==> src/rtl/vehicle_call_conditioner.sv <==
// vehicle_call_conditioner
//   Front end for the two-street traffic light controller. Each raw loop
//   detector is synchronized, debounced and latched into a vehicle call
//   (Sa/Sb). A call is cleared once its street is seen green with an empty
//   detector. Stuck detectors and conflicting greens fail safe by forcing
//   the affected calls permanently on.
// Ports:
//   clk      rising-edge system clock
//   reset_n  synchronous active-low reset
//   det_a/b  raw asynchronous detector inputs (1 = vehicle present)
//   Ga/Gb    street greens from the controller (synchronous)
//   Sa/Sb    registered street calls
//   fault_a/b  sticky stuck-detector flags
//   conflict sticky flag: Ga and Gb seen high together

// One detector channel: 2-flop sync, debounce, presence watchdog, call latch.
module vcc_chan #(
  parameter int DEBOUNCE_CYCLES = 4,
  parameter int CNT_W           = 3,
  parameter int MAX_PRESENCE    = 200,
  parameter int PRES_W          = 8
) (
  input  logic clk,
  input  logic reset_n,
  input  logic i_det,
  input  logic i_green,
  input  logic i_force,   // next-state of the shared conflict flag
  output logic o_call,
  output logic o_fault
);
  localparam logic [CNT_W-1:0]  DB_LAST   = CNT_W'(DEBOUNCE_CYCLES - 1);
  localparam logic [PRES_W-1:0] PRES_LAST = PRES_W'(MAX_PRESENCE - 1);

  logic [1:0]        r_sync;
  logic              r_filt;
  logic [CNT_W-1:0]  r_cnt;
  logic [PRES_W-1:0] r_pres;
  logic              r_call;
  logic              r_fault;
  logic              w_sync;
  logic              w_fault_nxt;

  assign w_sync = r_sync[1];
  // Fault is folded into the call on the same edge it asserts.
  assign w_fault_nxt = r_fault | (r_filt & (r_pres == PRES_LAST));

  always_ff @(posedge clk) begin
    if (!reset_n) begin
      r_sync  <= '0;
      r_filt  <= 1'b0;
      r_cnt   <= '0;
      r_pres  <= '0;
      r_call  <= 1'b0;
      r_fault <= 1'b0;
    end else begin
      r_sync <= {r_sync[0], i_det};

      // Filtered level follows only after DEBOUNCE_CYCLES consecutive
      // disagreeing samples; any agreeing sample restarts the count.
      if (w_sync != r_filt) begin
        if (r_cnt == DB_LAST) begin
          r_filt <= w_sync;
          r_cnt  <= '0;
        end else begin
          r_cnt <= r_cnt + 1'b1;
        end
      end else begin
        r_cnt <= '0;
      end

      if (!r_filt)           r_pres <= '0;
      else if (r_pres != '1) r_pres <= r_pres + 1'b1;

      r_fault <= w_fault_nxt;

      // Set (waiting, red) and clear (served, empty) cannot both be true.
      if (w_fault_nxt | i_force)  r_call <= 1'b1;
      else if (r_filt & ~i_green) r_call <= 1'b1;
      else if (i_green & ~r_filt) r_call <= 1'b0;
    end
  end

  assign o_call  = r_call;
  assign o_fault = r_fault;
endmodule

module vehicle_call_conditioner #(
  parameter int DEBOUNCE_CYCLES = 4,
  parameter int CNT_W           = 3,
  parameter int MAX_PRESENCE    = 200,
  parameter int PRES_W          = 8
) (
  input  logic clk,
  input  logic reset_n,
  input  logic det_a,
  input  logic det_b,
  input  logic Ga,
  input  logic Gb,
  output logic Sa,
  output logic Sb,
  output logic fault_a,
  output logic fault_b,
  output logic conflict
);
  localparam int NUM_CH = 2;

  if (DEBOUNCE_CYCLES < 1 || DEBOUNCE_CYCLES > (1 << CNT_W) - 1) begin : g_bad_db
    $error("DEBOUNCE_CYCLES out of range for CNT_W");
  end
  if (MAX_PRESENCE < 1 || MAX_PRESENCE > (1 << PRES_W) - 1) begin : g_bad_pres
    $error("MAX_PRESENCE out of range for PRES_W");
  end

  logic              r_conflict;
  logic              w_conf_nxt;
  logic [NUM_CH-1:0] w_det, w_green, w_call, w_fault;

  assign w_det      = {det_b, det_a};
  assign w_green    = {Gb, Ga};
  assign w_conf_nxt = r_conflict | (Ga & Gb);

  always_ff @(posedge clk) begin
    if (!reset_n) r_conflict <= 1'b0;
    else          r_conflict <= w_conf_nxt;
  end

  for (genvar c = 0; c < NUM_CH; c++) begin : g_ch
    vcc_chan #(
      .DEBOUNCE_CYCLES(DEBOUNCE_CYCLES),
      .CNT_W          (CNT_W),
      .MAX_PRESENCE   (MAX_PRESENCE),
      .PRES_W         (PRES_W)
    ) u_chan (
      .clk    (clk),
      .reset_n(reset_n),
      .i_det  (w_det[c]),
      .i_green(w_green[c]),
      .i_force(w_conf_nxt),
      .o_call (w_call[c]),
      .o_fault(w_fault[c])
    );
  end

  assign Sa       = w_call[0];
  assign Sb       = w_call[1];
  assign fault_a  = w_fault[0];
  assign fault_b  = w_fault[1];
  assign conflict = r_conflict;
endmodule

==> config.mk <==
export PLATFORM = ihp-sg13g2
export DESIGN_NAME = vehicle_call_conditioner
export DESIGN_NICKNAME = d
export VERILOG_FILES = /design/src/rtl/vehicle_call_conditioner.sv
export SDC_FILE = /design/constraint.sdc
export NUM_CORES = 1
export LEC_CHECK = 0
export BUFFER_PORTS_ARGS = -buffer_cell sg13g2_buf_2
export CORE_MARGIN = 17
export CORE_UTILIZATION = 52
export CTS_CLUSTER_DIAMETER = 150
export DETAILED_ROUTE_END_ITERATION = 7
export HOLD_SLACK_MARGIN = 0.03
export PLACE_DENSITY = 0.76
export SLEW_MARGIN = 20
export SYNTH_ARGS = -nofsm -noshare
export SYNTH_HDL_FRONTEND = slang
export SYNTH_SLANG_ARGS = --single-unit
==> constraint.sdc <==
create_clock -name clk -period 0.8 [get_ports clk]
set_input_delay 0 -clock clk [delete_from_list [all_inputs] [get_ports clk]]
set_output_delay 0 -clock clk [all_outputs]
set_load 0.005 [all_outputs]
==> summary.md, run 1 <==
| Metric | Value |
|---|---|
| Run status | finished with violations |
| Failing checks | negative setup slack |
| Seq cells post-synth | 33 |
| Critical path arrival | 0.93 ns |
| Worst slew margin | 0.932 |
| Leakage power | 99.0 nW |
| Worst path required time | around 0.90 ns |
| Vias in the first global route | 1210 |
| CORE AREA | ~4900 µm² |
| Synth Cell Area | about 2700 µm² |
| Synth warn | 1 |
| Maximum single-stage delay on the critical path | 0.20 ns |
| Final HPWL DP | 2920 µm |
| Die span in y | about 110 µm |
| Final min period | 0.834 ns |
| Die Span X | 106 µm |
| Setup Crit Path Kind | flop to flop |
| Worst Hold Depth | 3 |
| RD Place Congestion | around 0.48 |
| Highest Clock Rate | about 1.2 GHz |
| Clock Skews | 0.00467 ns |
| VDD IR max | 6.86 mV |
| Pin count of the biggest net entering global routing | 9 |
| Total power | 0.00321 W |
| Via density | 5.22 |
| R2r endpoint | g_ch[0].u_chan.r_pres[3] |
| Initial Utilization | 0.555 |
| DR pass1 iterations | 4 |
| Clk Latency, worst-skew pair | around 0.22 ns |
| Worst-case clock buffer depth | 2 |
| Setup slack, reg-to-reg | -0.03 ns |
| Sequential share of the synthesized area | 0.595 |
| CP Launch Type | flop |
| Most common cell after layout, fill and taps aside | tiehi |
| Final Slew Violations | 0 |
| R2R Path Start | g_ch[0].u_chan.r_pres[0] |
| Max Cap Viol | 0 |
| Setup WS post-layout | -0.0336 ns |
| Hold EP | g_ch[1].u_chan.o_fault |
| Reg2reg path depth | 5 |
| H-tree Lvls | 3 |
| Site row count | 18 |
| Total grt overflow | 0 |
| Min-delay worst type | input port to flop |
| Cells after synthesis | 149 |
| Multi-input logic area | 1120 µm² |
| Worst path bufs/invs | 1 |
| Wirelength per Cell | approximately 18 µm |
| Crit share post-route | 1.04 |
| Drc violations | 0 |
| Number of failing hold endpoints at the final stage | 0 |
| Most frequent cells in the layout | 33 x tiehi, 26 x dfrbpq_1, 22 x buf_1 |
| Post-DRT Antenna Nets | 0 |
| Total wire length | 4320 µm |
| CTS Sinks | 33 |
| Diode count | 0 |
| Worst hold margin | 0.0921 ns |
| Full die area | 11300 µm² |
| I/O pin cnt | 11 |
| CP max stage cell | dfrbpq_2 |
| Clock transition at path regs | around 0.04 ns |
| Total CTS buffers | 9 |
| Initial antenna violation count | 0 |
| # Taps | 0 |
| CP Cell Sequence | nand3_1 -> buf_4 -> nor3_2 -> nor2_2 -> a21oi_2 |
| DR iter-0 viols | slightly below 50 |
| Via Count | 1247 |
| GRT Overall Usage | 0.0567 |
| Area growth from synthesis to layout | 33.2% |
| Critical path's top delay family | simple AND/OR/NAND/NOR gates |
| Critical path endpoint category | flop |
| Fin Setup TNS | -0.155 ns |
| Crit path max fanout | 4 |
| Layout net count | between 200 and 250 |
| CTS tree | built |
| Setup Slack @ Placement | -0.0368 ns |
| Share of cells above drive strength 1 | 0.234 |
| Cell Pwr Density | 885 nW/µm² |
| Fillers | 218 |
| Tightest Pin Transition | about 0.17 ns |
| Clock root buffer | buf_4 |
| Cell variety after synth | 23 |
| Pins over their fanout limit | 0 |
| Port buffer count | 10 |
| RSZ-0062 raised after global routing | yes |
| Hold Crit Start | reset_n |
| Count of endpoints failing setup in the final report | 8 |
| Mapped Avg Cell Area | 18.2 µm² |
| Storage element area | roughly 1600 µm² |
| First-pass GRT wire length | 6870 µm |
[layout make-up]
cell class / instances / area share
Clock buffer: 9 / 0.0361
Clock inverter: 7 / 0.0105
Inverter: 7 / 0.0105
Multi-Input combinational cell: 106 / 0.309
Sequential cell: 33 / 0.450
Tie cell: 33 / 0.0661
Timing Repair Buffer: 44 / 0.118
[worst reg2reg max path: cells and delay by family, from the launching register on]
kind / cells / stage delay, ns
AO/OA/AOI/OAI: 1 / 0.08
buffers and inverters: 1 / 0.10
flip-flops: 1 / 0.20
AND/OR/NAND/NOR: 3 / 0.34
[report_power, final]
| part | internal [W] | switching (W) |
|---|---|---|
| combinational | 0.0000408 | 0.0000495 |
| clock | 0.000438 | 0.000411 |
| sequential | 0.00226 | 0.0000116 |
[Yosys cell counts]
library cell	number	share of area
inv_1	7	0.014
nand3_1	7	0.023
nand2b_1	2	0.0067
and4_1	3	0.016
xnor2_1	2	0.011
mux2_1	3	0.020
o21ai_1	6	0.020
xor2_1	2	0.011
nor3_1	11	0.037
nor3_2	4	0.024
nor2b_1	6	0.020
and3_1	2	0.0093
buf_8	1	0.0087
tiehi	1	0.0027
nor2_1	19	0.051
a21oi_1	14	0.047
a22oi_1	2	0.0080
nand2_1	9	0.024
nor4_1	4	0.016
buf_1	1	0.0027
dfrbpq_1	33	0.59
nand2_2	1	0.0040
and2_1	9	0.030
[state kept, by name (all words and copies together) (netlist names)]
signal / cells
g_ch.u_chan.r_filt: 2
g_ch.u_chan.r_pres: 16
g_ch.u_chan.r_cnt: 6
conflict: 1
g_ch.u_chan.o_fault: 2
g_ch.u_chan.r_sync: 4
g_ch.u_chan.o_call: 2
[routing by layer]
layer,up-vias,routed length [µm],share of wire,GRT usage
Metal2,540,2490,0.58,0.150
Metal1,683,-,-,-
Metal5,-,0,0,0
Metal4,0,97,0.022,0
Metal3,24,1730,0.40,0.0848
[logic make-up (layout without fill, tap and decap cells)]
logic type,after synthesis,in the layout,share of synthesized area
xor+xnor,4,4,0.0214
flops,33,33,0.595
other cells,1,33,0.00267
buf+inv,9,67,0.0254
mux,3,3,0.0200
compound gates,22,22,0.0747
simple gates,77,77,0.261
[timing repair]
action                                  4_1_cts  5_1_grt
pin swaps                                     7       13
hold buffers                                  4        0
setup buffers                                 3        7
endpoints found under the setup margin       10       18
hold endpoints to repair                      3        0
resized for setup                             9       23
[through the flow]
| step | utilization | instances | instance area [µm²] |
|---|---|---|---|
| after floorplan | - | 181 | 2950 |
| after global placement | 0.646 | 209 | 3160 |
| after detailed placement | 0.646 | 209 | 3160 |
| after CTS | 0.702 | 232 | 3440 |
| after global routing | 0.739 | 239 | 3620 |
| final | 0.739 | 239 | 3620 |
[worst max path at each step]
stage,start,to,slack [ns],cells after the start
floorplan,g_ch[1].u_chan.r_pres[0],g_ch[1].u_chan.r_pres[5],0.002,4
global placement,g_ch[0].u_chan.r_pres[0],g_ch[0].u_chan.r_pres[5],0.005,5
detailed placement,g_ch[0].u_chan.r_pres[2],g_ch[0].u_chan.r_pres[3],-0.04,4
CTS,g_ch[0].u_chan.r_pres[0],g_ch[0].u_chan.r_pres[1],-0.03,4
global route,g_ch[0].u_chan.r_pres[2],g_ch[0].u_chan.r_pres[3],-0.1,5
finish,g_ch[0].u_chan.r_pres[0],g_ch[0].u_chan.r_pres[3],-0.03,5
Power figures use the tool's default switching activity.
==> run 2: changes to the inputs <==
Settings changed: CORE_UTILIZATION 52 to 30, PLACE_DENSITY 0.76 to unset.
==> run 2 against run 1 <==
Compared with the run above: highest routed layer unchanged; cell area is 0.10% higher; combinational power fell by 2%; clock power shrank 1%; non-clock buffer count increased by 10; the flow still finishes with violations (negative setup slack).
==> summary.md, run 2 (synthesis gave the netlist of run 1 again) <==
| Metric | Value |
|---|---|
| Leakage power | 325 nW |
| Final min period | about 0.81 ns |
| Critical path arrival | 0.90 ns |
| RSZ-0062 raised after global routing | yes |
| Diode count | 0 |
| Cell Pwr Density | a little under 900 nW/µm² |
| Largest regs | g_ch.u_chan.r_pres: 16 flops, g_ch.u_chan.r_cnt: 6 flops, g_ch.u_chan.r_sync: 4 flops |
| Via density | 4.84 |
| Run status | finished with violations |
| Worst path required time | 0.89 ns |
| Site row count | 24 |
| Post-DRT Antenna Nets | 0 |
| R2R Path Start | g_ch[0].u_chan.r_pres[1] |
| Failing checks | negative setup slack |
| Initial Utilization | 0.317 |
| Crit share post-route | 1.01 |
| Number of failing hold endpoints at the final stage | 0 |
| I/O pin cnt | 11 |
| Total power | 0.00319 W |
| Reg2reg path depth | 5 |
| Final Slew Violations | 0 |
| CP Launch Type | flop |
| DR iter-0 viols | 44 |
| Total grt overflow | 0 |
| R2r endpoint | g_ch[0].u_chan.r_pres[2] |
| Layout net count | 250 |
| Via Count | around 1200 |
| Worst-case clock buffer depth | 2 |
| Die span in y | ~130 µm |
| Max Cap Viol | 0 |
| First-pass GRT wire length | 6400 µm |
| Tightest Pin Transition | 0.149 ns |
| Total wire length | just over 4000 µm |
| Highest Clock Rate | 1.24 GHz |
| Wirelength per Cell | 16.3 µm |
| H-tree Lvls | 3 |
| Count of endpoints failing setup in the final report | 1 |
| Fin Setup TNS | -0.00642 ns |
| Share of cells above drive strength 1 | 0.197 |
| # Taps | 0 |
| Most frequent cells in the layout | 33 x tiehi, 31 x buf_1, 30 x dfrbpq_1 |
| Largest reg by FF count | g_ch.u_chan.r_pres |
| Area growth from synthesis to layout | 33.4% |
| Die Span X | about 130 µm |
| Drc violations | 0 |
| Pin count of the biggest net entering global routing | 9 |
| DR pass1 iterations | 4 |
| RD Place Congestion | 0.449 |
| GRT Overall Usage | 0.0363 |
| CORE AREA | 8580 µm² |
| VDD IR max | 6.66 mV |
| Critical path endpoint category | flop |
| Final HPWL DP | 2720 µm |
| Critical Path Source | g_ch[0].u_chan.r_pres[1] |
| Clk Latency, worst-skew pair | 0.22 ns |
| CTS Sinks | 33 |
| Setup Crit Path Kind | flop to flop |
| Vias in the first global route | around 1200 |
| Most common cell after layout, fill and taps aside | tiehi |
| Largest register FFs | 16 |
| Full die area | 16700 µm² |
| Total CTS buffers | 9 |
| Initial antenna violation count | 0 |
| CP Capture Point | g_ch[0].u_chan.r_pres[2] |
| Setup Slack @ Placement | -0.0521 ns |
| Crit path max fanout | 3 |
| Pins over their fanout limit | 0 |
| Clock Skews | 0.00293 ns |
| Clock root buffer | buf_4 |
| Setup slack, reg-to-reg | -0.006 ns |
| Setup WS post-layout | -0.00642 ns |
| Worst slew margin | 0.941 |
| Port buffer count | 10 |
| Final design utilization | 0.423 |
| Min-delay worst type | input port to flop |
| CTS tree | built |
| Clock transition at path regs | ~0.040 ns |
-- run 2: cell types whose count changed in the layout (fill, tap and decap cells not counted), moves of 2 or more --
cell and delta:
nor3_2 -2, nor3_1 +2, buf_1 +9, buf_2 +4
nor2b_2 -2, nor2b_1 +2, buf_8 -2, a21oi_1 +2
dfrbpq_1 +4, dfrbpq_2 -4, a21oi_2 -2
-- run 2: critical path, cell delays in order, from the launching register on --
cell and delay, ns:
dfrbpq_1 0.18, nand3_1 0.10, buf_2 0.12, nor3_2 0.12, nor2_2 0.07, nor3_2 0.08
-- run 2: worst min-delay path by stage --
stage	from	to	slack, ns	depth (start not counted)
floorplan	det_a	g_ch[0].u_chan.r_sync[0]	0.09	1
global placement	det_b	g_ch[1].u_chan.r_sync[0]	0.16	2
detailed placement	det_a	g_ch[0].u_chan.r_sync[0]	0.16	2
CTS	reset_n	g_ch[1].u_chan.r_filt	0.07	3
global route	reset_n	g_ch[1].u_chan.r_filt	0.08	3
finish	reset_n	g_ch[1].u_chan.r_filt	0.08	3
-- run 2: timing repair --
action                     4_1_cts  5_1_grt
hold buffers                     4        0
setup buffers                    4       11
hold endpoints to repair         3        0
setup endpoints to repair       10       19
resized for setup                6       14
pin swaps                        6       10
-- run 2: cell type report --
| class | count | area, µm² |
|---|---|---|
| Tie cell | 33 | 240 |
| Clock buffer | 9 | 131 |
| Fill cell | 528 | 4950 |
| Timing Repair Buffer | 54 | 468 |
| Sequential cell | 33 | 1620 |
| Clock inverter | 7 | 38.1 |
| Inverter | 7 | 38.1 |
| Multi-Input combinational cell | 106 | 1090 |
-- run 2: per-stage QoR --
step,cell area [µm²],instances,hold WS [ns]
global route,3630,249,0.0793
floorplan,2950,181,0.0913
finish,3630,249,0.0772
detailed placement,3200,215,0.156
global placement,3200,215,0.157
CTS,3490,239,0.0715
-- run 2: where the power goes --
part / internal [W] / switching, W
Clock: 0.000437 / 0.000403
Sequential: 0.00225 / 0.00000967
Combinational: 0.0000416 / 0.0000472
Total: 0.00273 / 0.000460
-- run 2: layer usage --
metal | global-route usage | wire, µm | up-vias
Metal1 | - | - | 698
Metal2 | 0.0968 | 2330 | 492
Metal3 | 0.0535 | 1650 | 16
Metal4 | 0 | 75 | 0
Metal5 | 0 | 0 | -
